$ cat src/rtl/seq_divider.sv
// Multi-cycle restoring divider that works in signed or unsigned mode.
// It produces one quotient bit per cycle, then a fix-up cycle applies the signs.
module seq_divider #(
  parameter int WIDTH = 8
) (
  input  logic             clk,
  input  logic             rst,
  input  logic             start,
  input  logic             signed_mode,
  input  logic [WIDTH-1:0] a,
  input  logic [WIDTH-1:0] b,
  output logic             busy,
  output logic             done,
  output logic [WIDTH-1:0] quotient,
  output logic [WIDTH-1:0] remainder,
  output logic             div_by_zero
);

  localparam logic [1:0] S_IDLE = 2'd0;
  localparam logic [1:0] S_CALC = 2'd1;
  localparam logic [1:0] S_FIX  = 2'd2;
  localparam logic [1:0] S_DONE = 2'd3;
  localparam int         CW     = 6;
  localparam logic [WIDTH-1:0] ZERO = {WIDTH{1'b0}};
  localparam logic [WIDTH-1:0] ONES = {WIDTH{1'b1}};

  function automatic logic [WIDTH-1:0] neg(input logic [WIDTH-1:0] v);
    return ZERO - v;
  endfunction

  function automatic logic [WIDTH-1:0] mag(input logic [WIDTH-1:0] v, input logic sgn);
    return (sgn && v[WIDTH-1]) ? neg(v) : v;
  endfunction

  logic [1:0]       state_q, state_d;
  logic [CW-1:0]    cnt_q, cnt_d;
  logic [WIDTH-1:0] dvd_q, dvd_d;
  logic [WIDTH-1:0] rem_q, rem_d;
  logic [WIDTH-1:0] bmag_q, bmag_d;
  logic             zero_q, zero_d;
  logic             negq_q, negq_d;
  logic             negr_q, negr_d;
  logic             busy_q, busy_d;
  logic             done_q, done_d;
  logic [WIDTH-1:0] quo_q, quo_d;
  logic [WIDTH-1:0] remo_q, remo_d;
  logic             dbz_q, dbz_d;

  logic [WIDTH:0]   shift_s;
  logic [WIDTH:0]   diff_s;
  logic             ge_s;

  assign shift_s = {rem_q, dvd_q[WIDTH-1]};
  assign diff_s  = shift_s - {1'b0, bmag_q};
  assign ge_s    = (shift_s >= {1'b0, bmag_q});

  // Next-state, datapath step and result capture
  always_comb begin
    state_d = state_q;
    cnt_d   = cnt_q;
    dvd_d   = dvd_q;
    rem_d   = rem_q;
    bmag_d  = bmag_q;
    zero_d  = zero_q;
    negq_d  = negq_q;
    negr_d  = negr_q;
    quo_d   = quo_q;
    remo_d  = remo_q;
    dbz_d   = dbz_q;
    case (state_q)
      S_IDLE: begin
        if (start) begin
          negq_d = signed_mode & (a[WIDTH-1] ^ b[WIDTH-1]);
          negr_d = signed_mode & a[WIDTH-1];
          rem_d  = ZERO;
          cnt_d  = CW'(WIDTH - 1);
          bmag_d = mag(b, signed_mode);
          if (b == ZERO) begin
            // Raw dividend is kept so the remainder reports a unchanged.
            zero_d  = 1'b1;
            dvd_d   = a;
            state_d = S_FIX;
          end else begin
            zero_d  = 1'b0;
            dvd_d   = mag(a, signed_mode);
            state_d = S_CALC;
          end
        end else begin
          state_d = S_IDLE;
        end
      end
      S_CALC: begin
        rem_d = ge_s ? diff_s[WIDTH-1:0] : shift_s[WIDTH-1:0];
        dvd_d = {dvd_q[WIDTH-2:0], ge_s};
        if (cnt_q == 6'd0) begin
          state_d = S_FIX;
        end else begin
          cnt_d = cnt_q - 6'd1;
        end
      end
      S_FIX: begin
        if (zero_q) begin
          quo_d  = ONES;
          remo_d = dvd_q;
          dbz_d  = 1'b1;
        end else begin
          quo_d  = negq_q ? neg(dvd_q) : dvd_q;
          remo_d = negr_q ? neg(rem_q) : rem_q;
          dbz_d  = 1'b0;
        end
        state_d = S_DONE;
      end
      S_DONE: begin
        state_d = S_IDLE;
      end
      default: begin
        state_d = S_IDLE;
      end
    endcase
    busy_d = (state_d == S_CALC) || (state_d == S_FIX);
    done_d = (state_d == S_DONE);
  end

  // State and output registers
  always_ff @(posedge clk or posedge rst) begin
    if (rst) begin
      state_q <= S_IDLE;
      cnt_q   <= 6'd0;
      dvd_q   <= ZERO;
      rem_q   <= ZERO;
      bmag_q  <= ZERO;
      zero_q  <= 1'b0;
      negq_q  <= 1'b0;
      negr_q  <= 1'b0;
      busy_q  <= 1'b0;
      done_q  <= 1'b0;
      quo_q   <= ZERO;
      remo_q  <= ZERO;
      dbz_q   <= 1'b0;
    end else begin
      state_q <= state_d;
      cnt_q   <= cnt_d;
      dvd_q   <= dvd_d;
      rem_q   <= rem_d;
      bmag_q  <= bmag_d;
      zero_q  <= zero_d;
      negq_q  <= negq_d;
      negr_q  <= negr_d;
      busy_q  <= busy_d;
      done_q  <= done_d;
      quo_q   <= quo_d;
      remo_q  <= remo_d;
      dbz_q   <= dbz_d;
    end
  end

  assign busy        = busy_q;
  assign done        = done_q;
  assign quotient    = quo_q;
  assign remainder   = remo_q;
  assign div_by_zero = dbz_q;

endmodule

$ cat config.mk
export PLATFORM = asap7
export DESIGN_NAME = seq_divider
export DESIGN_NICKNAME = d
export VERILOG_FILES = /design/src/rtl/seq_divider.sv
export SDC_FILE = /design/constraint.sdc
export NUM_CORES = 1
export LEC_CHECK = 0
export ABC_CLOCK_PERIOD_IN_PS = 595
export BUFFER_PORTS_ARGS = -buffer_cell BUFx4_ASAP7_75t_R
export CORE_MARGIN = 1.5
export CORE_UTILIZATION = 24
export CORNER = TC
export CTS_CLUSTER_SIZE = 25
export DETAILED_ROUTE_END_ITERATION = 10
export GPL_ROUTABILITY_DRIVEN = 0
export SLEW_MARGIN = 20
export SYNTH_ARGS = -nofsm -noshare
export SYNTH_HDL_FRONTEND = slang
export SYNTH_SLANG_ARGS = --single-unit
$ cat constraint.sdc
# times in ps, capacitances in fF
create_clock -name clk -period 595 [get_ports clk]
set_input_delay 0 -clock clk [delete_from_list [all_inputs] [get_ports clk]]
set_output_delay 0 -clock clk [all_outputs]
set_load 3 [all_outputs]
==> flow_summary.toml, run 1 <==
[drt]
antenna_left = 0
drtIter0Drc = 110
wl_um = 1060
drcViolationCount = 0
wl_per_cell_um = 1.76
post_drt_via_cell_ratio = 6.45
vias = 3867
firstDrtPassIters = 4

[timing]
max_freq_ghz = 2.46
rsz0062_at_grt = "no"
clock_skew_ps = 3.72
drv_slew = 0
timing.final.crit_period_ps = 407
fin_crit_sh_pct = 68.3
tns_ps = 0
tightestPinTransition_ps = 180
slew_headroom_pct = 43.7
setup_viol = 0
hold_viol = 0

[clock_network]
clockRootBuffer = "BUFx4"
h-tree-depth = 2
clk_pin_slew_ps = 29
hold_buffers = 17
postCtsSetupRepairBufs = 0
cts.sinks = 54
postCtsResizedCells = 0
cts_buffers = 5
cts_tree = "built"
insertion_delay_ps = 59
cts_buffer_depth = 2

[logic_synthesis]
ys_top_cells_by_area = "DFFASRHQNx1, XNOR2x2, AO21x1, INVx1, OA211x2"
yosysMostFrequentCell = "INVx1"
yosysSeqAreaShare_pct = 38.3
yosysWarnings = 1
synth-main-ff-cell = "DFFASRHQNx1"
ys_ff_latch = 54
synth_top_area_cell = "DFFASRHQNx1"
netlist_top_cells_count = "INVx1, DFFASRHQNx1, AO21x1"
netlist_area_um2 = 53.5
synth_top_area_share_pct = 38.3
netlist_instances = 390
ys_types = 37
syn_area_per_cell_um2 = 0.137
async_flop_share_pct = 100

[grt]
grt_start_max_net_pins = 55
grt_overflow_total = 0
grt_pass1_wl_um = 1690
grt_pass1_vias = 3385
grt.total_usage_pct = 3.92

[power]
seq_power_share_pct = 32.1
swShare_pct = 40.4
p_clk_share_pct = 8.3
power.leakage_nw = 43.0
switchingPower_uw = 308
p_comb_share_pct = 59.6
internal_power_uw = 453
vdd_drop_max_v = 0.00299
power_uw = 761
power_density_mw_per_mm2 = 11900

[critical_path]
worstSetupPathType = "reg2reg"
critPathMaxFanout = 17
cp.required_ps = 635
start_kind = "flip-flop"
end_kind = "flip-flop"
reg2reg_depth = 5
cp.arrival_ps = 447

[finish]
drive_gt1_share_pct = 34.6
multi_input_area_um2 = 28.4
fin_area_um2 = 64.0
final.fill_count = 959
area_growth_pct = 19.7
nNetsFinal = 512
regArea_um2 = 20.5
insertedDiodeCount = 0
utilization_pct = 29.4
instances_no_fill = 600

[run]
cap_violations = 0

[floorplanning]
die_y_um = 17.9
core_area_um2 = 217
dieArea_um2 = 321
die_x_um = 17.9
start_util_pct = 24.6
fp-row-count = 54
pin_count = 39

[min_path]
hold_class = "in2reg"
hold_depth = 5

[placement]
dp_hpwl_um = 834
dp.cells = 567
placed_cell_area_um2 = 60.9
io_buffers = 38

[outcome]
status = "completed"
-- critical path, stage by stage, from the launching register on --
cell	delay (ps)
DFFASRHQNx1	101
INVx1	36
NAND2x1	90
INVx1	77
OA211x2	66
AOI21x1	14
-- metrics by stage --
stage | setup slack (ps) | hold slack, ps
after detailed placement | 189 | 38.8
after global routing | 166 | 1.32
after floorplan | 293 | 10.7
after global placement | 197 | 38.6
final | 188 | 1.78
after CTS | 186 | 0.603
-- state kept, by name, summed over array words and instances, names as in the netlist, 2 cells and up --
register	flops
dvd_q	8
cnt_q	6
rem_q	8
state_q	2
remainder	8
quotient	8
bmag_q	8
-- cells in the final DEF (no fill, tap or decap), drive strengths merged --
cell type / instances
XOR2: 7
NOR2: 7
AND5: 1
AO22: 2
AND2: 12
MAJ: 3
AO221: 5
OA31: 2
TIEHI: 54
OA211: 19
OAI22: 1
AO32: 10
BUF: 70
XNOR2: 27
INV: 59
AND3: 22
OR3: 19
OAI21: 6
OA21: 17
NAND2: 24
OR5: 1
AND4: 5
OR2: 5
AO21: 34
OA222: 1
AO31: 1
DFFASRHQN: 54
FA: 1
AOI21: 12
OR4: 2
AOI22: 8
OA221: 1
-- final cells by class --
cell class | instances | share of cell area [%]
inverter | 58 | 4.06
timing repair buffer | 63 | 9.41
clock inverter | 1 | 0.137
clock buffer | 7 | 1.39
multi-input combinational | 255 | 44.4
sequential | 54 | 32.0
tie | 54 | 3.69
tap | 108 | 4.92
-- cell families (layout without fill, tap and decap cells) --
family / Yosys count / after routing / synth area share [%]
compound gates: 119 / 119 / 25.4
simple gates: 98 / 98 / 16.3
buf+inv: 80 / 129 / 8.51
flops: 54 / 54 / 38.3
xor+xnor: 34 / 34 / 10.2
fa+ha+maj: 4 / 4 / 1.12
other cells: 1 / 54 / 0.0818
-- final timing paths --
kind / startpoint / endpoint / slack [ps]
setup / recovery: state_q[1]$_DFF_PP0_ / remainder[2]$_DFFE_PP0P_ / 188
hold reg to reg: quotient[6]$_DFFE_PP0P_ / quotient[6]$_DFFE_PP0P_ / 56
min in group asynchronous: rst / remainder[1]$_DFFE_PP0P_ / 13
max in group asynchronous: rst / bmag_q[2]$_DFFE_PP0P_ / 528
setup reg to reg: state_q[1]$_DFF_PP0_ / remainder[2]$_DFFE_PP0P_ / 188
hold / removal: b[4] / bmag_q[4]$_DFFE_PP0P_ / 2
-- routing by layer --
layer	vias up	GRT usage, %	wire (um)
M3	214	7.63	503
M4	19	1.43	90
M1	1484	-	-
M2	2150	9.48	447
M7	-	0	0
M6	0	0	0
M5	0	0.525	17
-- power groups by stage --
stage	Combinational [mW]	Clock, mW	Sequential (mW)
6_report	0.454	0.0633	0.244
5_1_grt	0.476	0.0674	0.249
2_1_floorplan	0.415	0	0.220
3_3_place_gp	0.446	0	0.247
3_5_place_dp	0.450	0	0.248
4_1_cts	0.453	0.0645	0.244
No activity file was read; power rests on OpenSTA's default activity.
==> run 2, diff against run 1 <==
- ABC_AREA: not set -> 1
- ABC_CLOCK_PERIOD_IN_PS: 595 -> 400
- clock period: 595 -> 400 ps (I/O delays scaled with it)
==> run 2 against run 1 <==
Compared with the run above:
- via count up 4.9%
- wire length up 11%
- clock skew up 1.6 ps
- area after synthesis up 7.7%
- non-clock buffer count up 20
- sequential power up 40%
- flip-flop and latch count unchanged
- count of clock-buffer cells in the layout down 2
- core utilization up 0.58 points
- critical path depth up 5
- design area up 9.6%
==> flow_summary.toml, run 2 <==
[clock_network]
cts_buffer_depth = 2
h-tree-depth = 2
clk_pin_slew_ps = 33
cts.sinks = 54
postCtsSetupRepairBufs = 0
clockRootBuffer = "BUFx4"
cts_tree = "built"
insertion_delay_ps = 64
cts_buffers = 5

[timing]
tns_ps = 0
slew_headroom_pct = 56.5
drv_slew = 0
tightestPinTransition_ps = 139
setup_viol = 0
max_freq_ghz = 2.91
hold_viol = 0
rsz0062_at_grt = "no"
clock_skew_ps = 5.37
fin_crit_sh_pct = 85.8
timing.final.crit_period_ps = 343

[logic_synthesis]
ys_top_cells_by_area = "DFFASRHQNx1, OAI21x1, NAND2x1, NOR2x1, AO21x1"
synth_comb_area_leader = "compound AO/OA/AOI/OAI gates"
synthSimpleGateAreaFrac_pct = 23.5
ys_types = 29
yosysWarnings = 1
yosysMostFrequentCell = "INVx1"
synth_top_area_cell = "DFFASRHQNx1"
synth_top_area_share_pct = 35.5
netlist_area_um2 = 57.6
yosysSeqAreaShare_pct = 35.5
synth-xor-area-share_pct = 7.80
netlist_instances = 448
synthAdderAreaFrac_pct = 0.354
syn_area_per_cell_um2 = 0.129
synth_compound_area_share_pct = 24.5
synth-main-ff-cell = "DFFASRHQNx1"
async_flop_share_pct = 100
netlist_top_cells_count = "INVx1, DFFASRHQNx1, NAND2x1"
ys_ff_latch = 54

[placement]
io_buffers = 38
dp_hpwl_um = 934
dp.cells = 642

[finish]
multi_input_area_um2 = 32.4
final_cell_mix = "INVx1, DFFASRHQNx1, TIEHIx1"
area_growth_pct = 21.7
insertedDiodeCount = 0
drive_gt1_share_pct = 27.3
instances_no_fill = 688
final.fill_count = 1160
final_common_cell = "INVx1"
nNetsFinal = 596
regArea_um2 = 20.5

[power]
power_density_mw_per_mm2 = 18100
power_mw = 1.27
vdd_drop_max_v = 0.00375
power.leakage_nw = 46.6

[critical_path]
cp_common_cell = "NAND2x2"
slowest_delay_ps = 90
cp.arrival_ps = 392
critPathMaxFanout = 9
end_kind = "flip-flop"
cp.required_ps = 449
worstSetupPathType = "reg2reg"
start_kind = "flip-flop"
worstPathCellList = "NAND2x1 -> NAND2x2 -> INVx3 -> NAND2x2 -> OAI21x1 -> NAND2x2 -> NAND2x2 -> AOI21x1 -> AOI21x1 -> BUFx2"
slowest_stage = "DFFASRHQNx1"

[grt]
grt_overflow_total = 0
grt_pass1_wl_um = 1900
grt_start_max_net_pins = 31
grt_pass1_vias = 3731
grt.total_usage_pct = 4.30

[drt]
topRoutingLayerUsed = "M5"
drtIter0Drc = 52
vias = 4055
m2_length_um = 503
post_drt_via_cell_ratio = 5.89
m4WireLength_um = 68
firstDrtPassIters = 2
drcViolationCount = 0
wl_per_cell_um = 1.70
wl_m3_um = 567
wl_um = 1170
antenna_left = 0

[floorplanning]
die_x_um = 18.5
pin_count = 39
fp-row-count = 56
start_util_pct = 24.7
die_y_um = 18.5
dieArea_um2 = 342
core_area_um2 = 234

[min_path]
hold_class = "in2reg"

[run]
cap_violations = 0

[outcome]
status = "completed"
## run 2: cell count changes after synthesis, sizes merged, moves of 17 or more
cell,change
NAND2,+30
OR3,-17
INV,+20
NOR2,+40
OA211,-19
XNOR2,-19
OAI21,+31
## run 2: cell families (layout without fill, tap and decap cells)
family	Yosys count	count (layout)
adders and majority gates	1	1
buffers and inverters	94	169
other	1	54
DFF	54	54
xor gates and xnor gates	28	28
and+or+nand+nor	142	142
AOI/OAI and AO/OA	128	128
## run 2: worst max-delay path: cells and delay by family (launching register included)
| kind | cells | cell delay [ps] |
|---|---|---|
| AO/OA/AOI/OAI | 3 | 59 |
| buffers and inverters | 2 | 31 |
| flip-flops | 1 | 90 |
| AND/OR/NAND/NOR | 5 | 144 |
## run 2: metal layers
| metal | global-route usage [%] | vias up |
|---|---|---|
| M5 | 0.995 | 0 |
| M3 | 8.44 | 141 |
| M6 | 0 | 0 |
| M2 | 10.2 | 2264 |
| M1 | - | 1621 |
| M7 | 0 | - |
| M4 | 1.25 | 29 |
## run 2: timing repair
action,in CTS,in global routing
hold buffers,37,1
gates resized for setup,0,0
endpoints found under the hold margin,51,1
## run 2: final cells by class
class,count,share of cell area [%]
repair buffers,83,10.4
well taps,112,4.66
flip-flops and latches,54,29.2
inverters,78,5.03
clock buffers,5,0.728
tie cells,54,3.37
multi-input cells,299,46.2
clock inverters,3,0.499
## run 2: per-stage QoR
step / setup WS, ps / utilization, % / hold slack [ps] / cell area, um^2
2_1_floorplan: 90.4 / - / 7.90 / 59.9
3_3_place_gp: 73.4 / 28.5 / 35.5 / 66.5
3_5_place_dp: 68.5 / 28.5 / 35.5 / 66.5
4_1_cts: 59.3 / 30.0 / 0.148 / 70.0
5_1_grt: 46.7 / 30.0 / 0.370 / 70.1
6_report: 56.9 / 30.0 / 2.15 / 70.1
## run 2: path summary, 6_finish.rpt
kind	start	endpoint	slack (ps)	cells after the start
setup / recovery	rem_q[3]$_DFFE_PP0P_	dvd_q[0]$_DFFE_PP0P_	57	10
hold / removal	a[7]	dvd_q[7]$_DFFE_PP0P_	2	5
setup reg to reg	rem_q[3]$_DFFE_PP0P_	dvd_q[0]$_DFFE_PP0P_	57	10
hold reg to reg	cnt_q[5]$_DFFE_PP0P_	cnt_q[5]$_DFFE_PP0P_	54	1
max in group asynchronous	rst	rem_q[6]$_DFFE_PP0P_	286	5
min in group asynchronous	rst	rem_q[2]$_DFFE_PP0P_	5	4
## run 2: power breakdown
part / leakage [nW] / switching (mW) / internal (mW)
Clock: 1.06 / 0.0614 / 0.0286
Sequential: 9.02 / 0.0878 / 0.254
Combinational: 36.5 / 0.463 / 0.372
==> run 3, diff against run 2 <==
- PLACE_DENSITY: not set -> 0.47
==> run 3 against run 2 <==
Compared with the run above:
- clock skew fell by 0.62 ps
- design area is 0.54% higher
- wire length grew 4.4%
- power down 0.23%
- non-clock buffer count did not move
- critical endpoint is now rem_q[7]$_DFFE_PP0P_
- largest power group unchanged
- highest routed layer unchanged
==> flow_summary.toml, run 3 (synthesis gave the netlist of run 2 again) <==
[power]
swShare_pct = 48.5
p_clk_share_pct = 7.1
internal_power_uw = 651
switchingPower_uw = 612
vdd_drop_max_v = 0.00334
p_comb_share_pct = 65.8
seq_power_share_pct = 27.1
power_density_mw_per_mm2 = 17900
power_mw = 1.26
power.leakage_nw = 46.5

[drt]
drtIter0Drc = 73
drcViolationCount = 0
post_drt_via_cell_ratio = 5.80
firstDrtPassIters = 3
wl_per_cell_um = 1.78
wl_um = 1220
antenna_left = 0
vias = 3987

[critical_path]
endpoint = "rem_q[7]$_DFFE_PP0P_"
end_kind = "flip-flop"
start_kind = "flip-flop"
worstReg2RegStart = "rem_q[3]$_DFFE_PP0P_"
startpoint = "rem_q[3]$_DFFE_PP0P_"
cp.arrival_ps = 380
cp.required_ps = 446
r2r_setup_slack_ps = 66
worstSetupPathType = "reg2reg"
critPathMaxFanout = 9
r2r_end = "rem_q[7]$_DFFE_PP0P_"
reg2reg_depth = 11

[floorplanning]
die_y_um = 18.5
core_area_um2 = 234
pin_count = 39
dieArea_um2 = 342
die_x_um = 18.5
fp-row-count = 56
start_util_pct = 24.7

[clock_network]
h-tree-depth = 2
insertion_delay_ps = 62
clockRootBuffer = "BUFx4"
clk_pin_slew_ps = 35
cts_buffer_depth = 2
cts.sinks = 54
cts_buffers = 5
cts_tree = "built"
postCtsSetupRepairBufs = 0

[run]
cap_violations = 0

[placement]
preCtsSetupSlack_ps = 67.4
io_buffers = 38
dp_hpwl_um = 973

[finish]
area_growth_pct = 22.4
nNetsFinal = 596
final_cell_mix = "INVx1, DFFASRHQNx1, TIEHIx1"
insertedDiodeCount = 0
final_common_cell = "INVx1"
drive_gt1_share_pct = 27.3

[timing]
setup_slack_ps = 65.8
slew_headroom_pct = 46.8
timing.final.crit_period_ps = 334
tns_ps = 0
drv_slew = 0
clock_skew_ps = 4.75
fin_crit_sh_pct = 83.5
hold_viol = 0
tightestPinTransition_ps = 170
max_freq_ghz = 2.99
setup_viol = 0
rsz0062_at_grt = "no"

[grt]
grt_overflow_total = 0
grt_pass1_vias = 3871
grt_start_max_net_pins = 38
grt.total_usage_pct = 4.47
grt_pass1_wl_um = 1980

[min_path]
hold_depth = 6
hold_class = "in2reg"

[outcome]
status = "completed"
-- run 3: cell types whose count changed in the layout (fill, tap and decap cells not counted), sizes merged --
| cell | change |
|---|---|
| CKINVDC | +2 |
| INV | -2 |
-- run 3: routing by layer --
layer | global-route usage, % | routed length (um)
M7 | 0 | 0
M6 | 0 | 0
M5 | 1.24 | 30
M4 | 1.14 | 48
M3 | 8.59 | 575
M2 | 10.9 | 568
-- run 3: how the worst min path moves through the flow --
| stage | startpoint | endpoint | slack [ps] |
|---|---|---|---|
| detailed placement | b[0] | bmag_q[0]$_DFFE_PP0P_ | 35 |
| global route | a[4] | dvd_q[4]$_DFFE_PP0P_ | 1 |
| CTS | a[4] | dvd_q[4]$_DFFE_PP0P_ | 1 |
| global placement | b[0] | bmag_q[0]$_DFFE_PP0P_ | 35 |
| floorplan | b[0] | bmag_q[0]$_DFFE_PP0P_ | 8 |
| finish | a[4] | dvd_q[4]$_DFFE_PP0P_ | 3 |
-- run 3: layout make-up --
class	count	area, um^2
Tie cell	54	2.36
Timing Repair Buffer	83	7.25
Multi-Input combinational cell	299	32.4
Fill cell	1139	163
Clock buffer	5	0.510
Sequential cell	54	20.5
Inverter	78	3.53
Clock inverter	3	0.744
Tap cell	112	3.27
-- run 3: what timing repair did --
item | 4_1_cts | 5_1_grt
hold endpoints to repair | 58 | 0
setup endpoints to repair | 0 | 0
hold buffers | 39 | 0
resized for setup | 0 | 0
-- run 3: per-stage QoR --
| stage | utilization, % | cell area [um^2] | hold slack (ps) | std cells |
|---|---|---|---|---|
| finish | 30.2 | 70.5 | 3.05 | 688 |
| global route | 30.2 | 70.5 | 0.959 | 688 |
| CTS | 30.2 | 70.5 | 1.09 | 688 |
| detailed placement | 28.4 | 66.4 | 35.2 | 641 |
| global placement | 28.4 | 66.4 | 35.1 | 641 |
| floorplan | - | 59.9 | 7.90 | 501 |
-- run 3: worst max-delay path, stage by stage, from the launching register on --
cell and delay, ps:
DFFASRHQNx1 91, INVx3 23, NAND2x2 16, NAND2x2 21, NOR2x1 20, NAND2x1 17
OAI21x1 16, INVx2 27, NAND2x2 31, NAND2x1 24, NOR2x1 15, OAI21x1 13
-- run 3: power groups by stage --
stage	Sequential (mW)	Clock [mW]	Combinational (mW)
after global placement	0.349	0	0.824
after global routing	0.351	0.0965	0.880
after floorplan	0.324	0	0.726
final	0.343	0.0894	0.831
after detailed placement	0.350	0	0.825
after CTS	0.344	0.0921	0.839
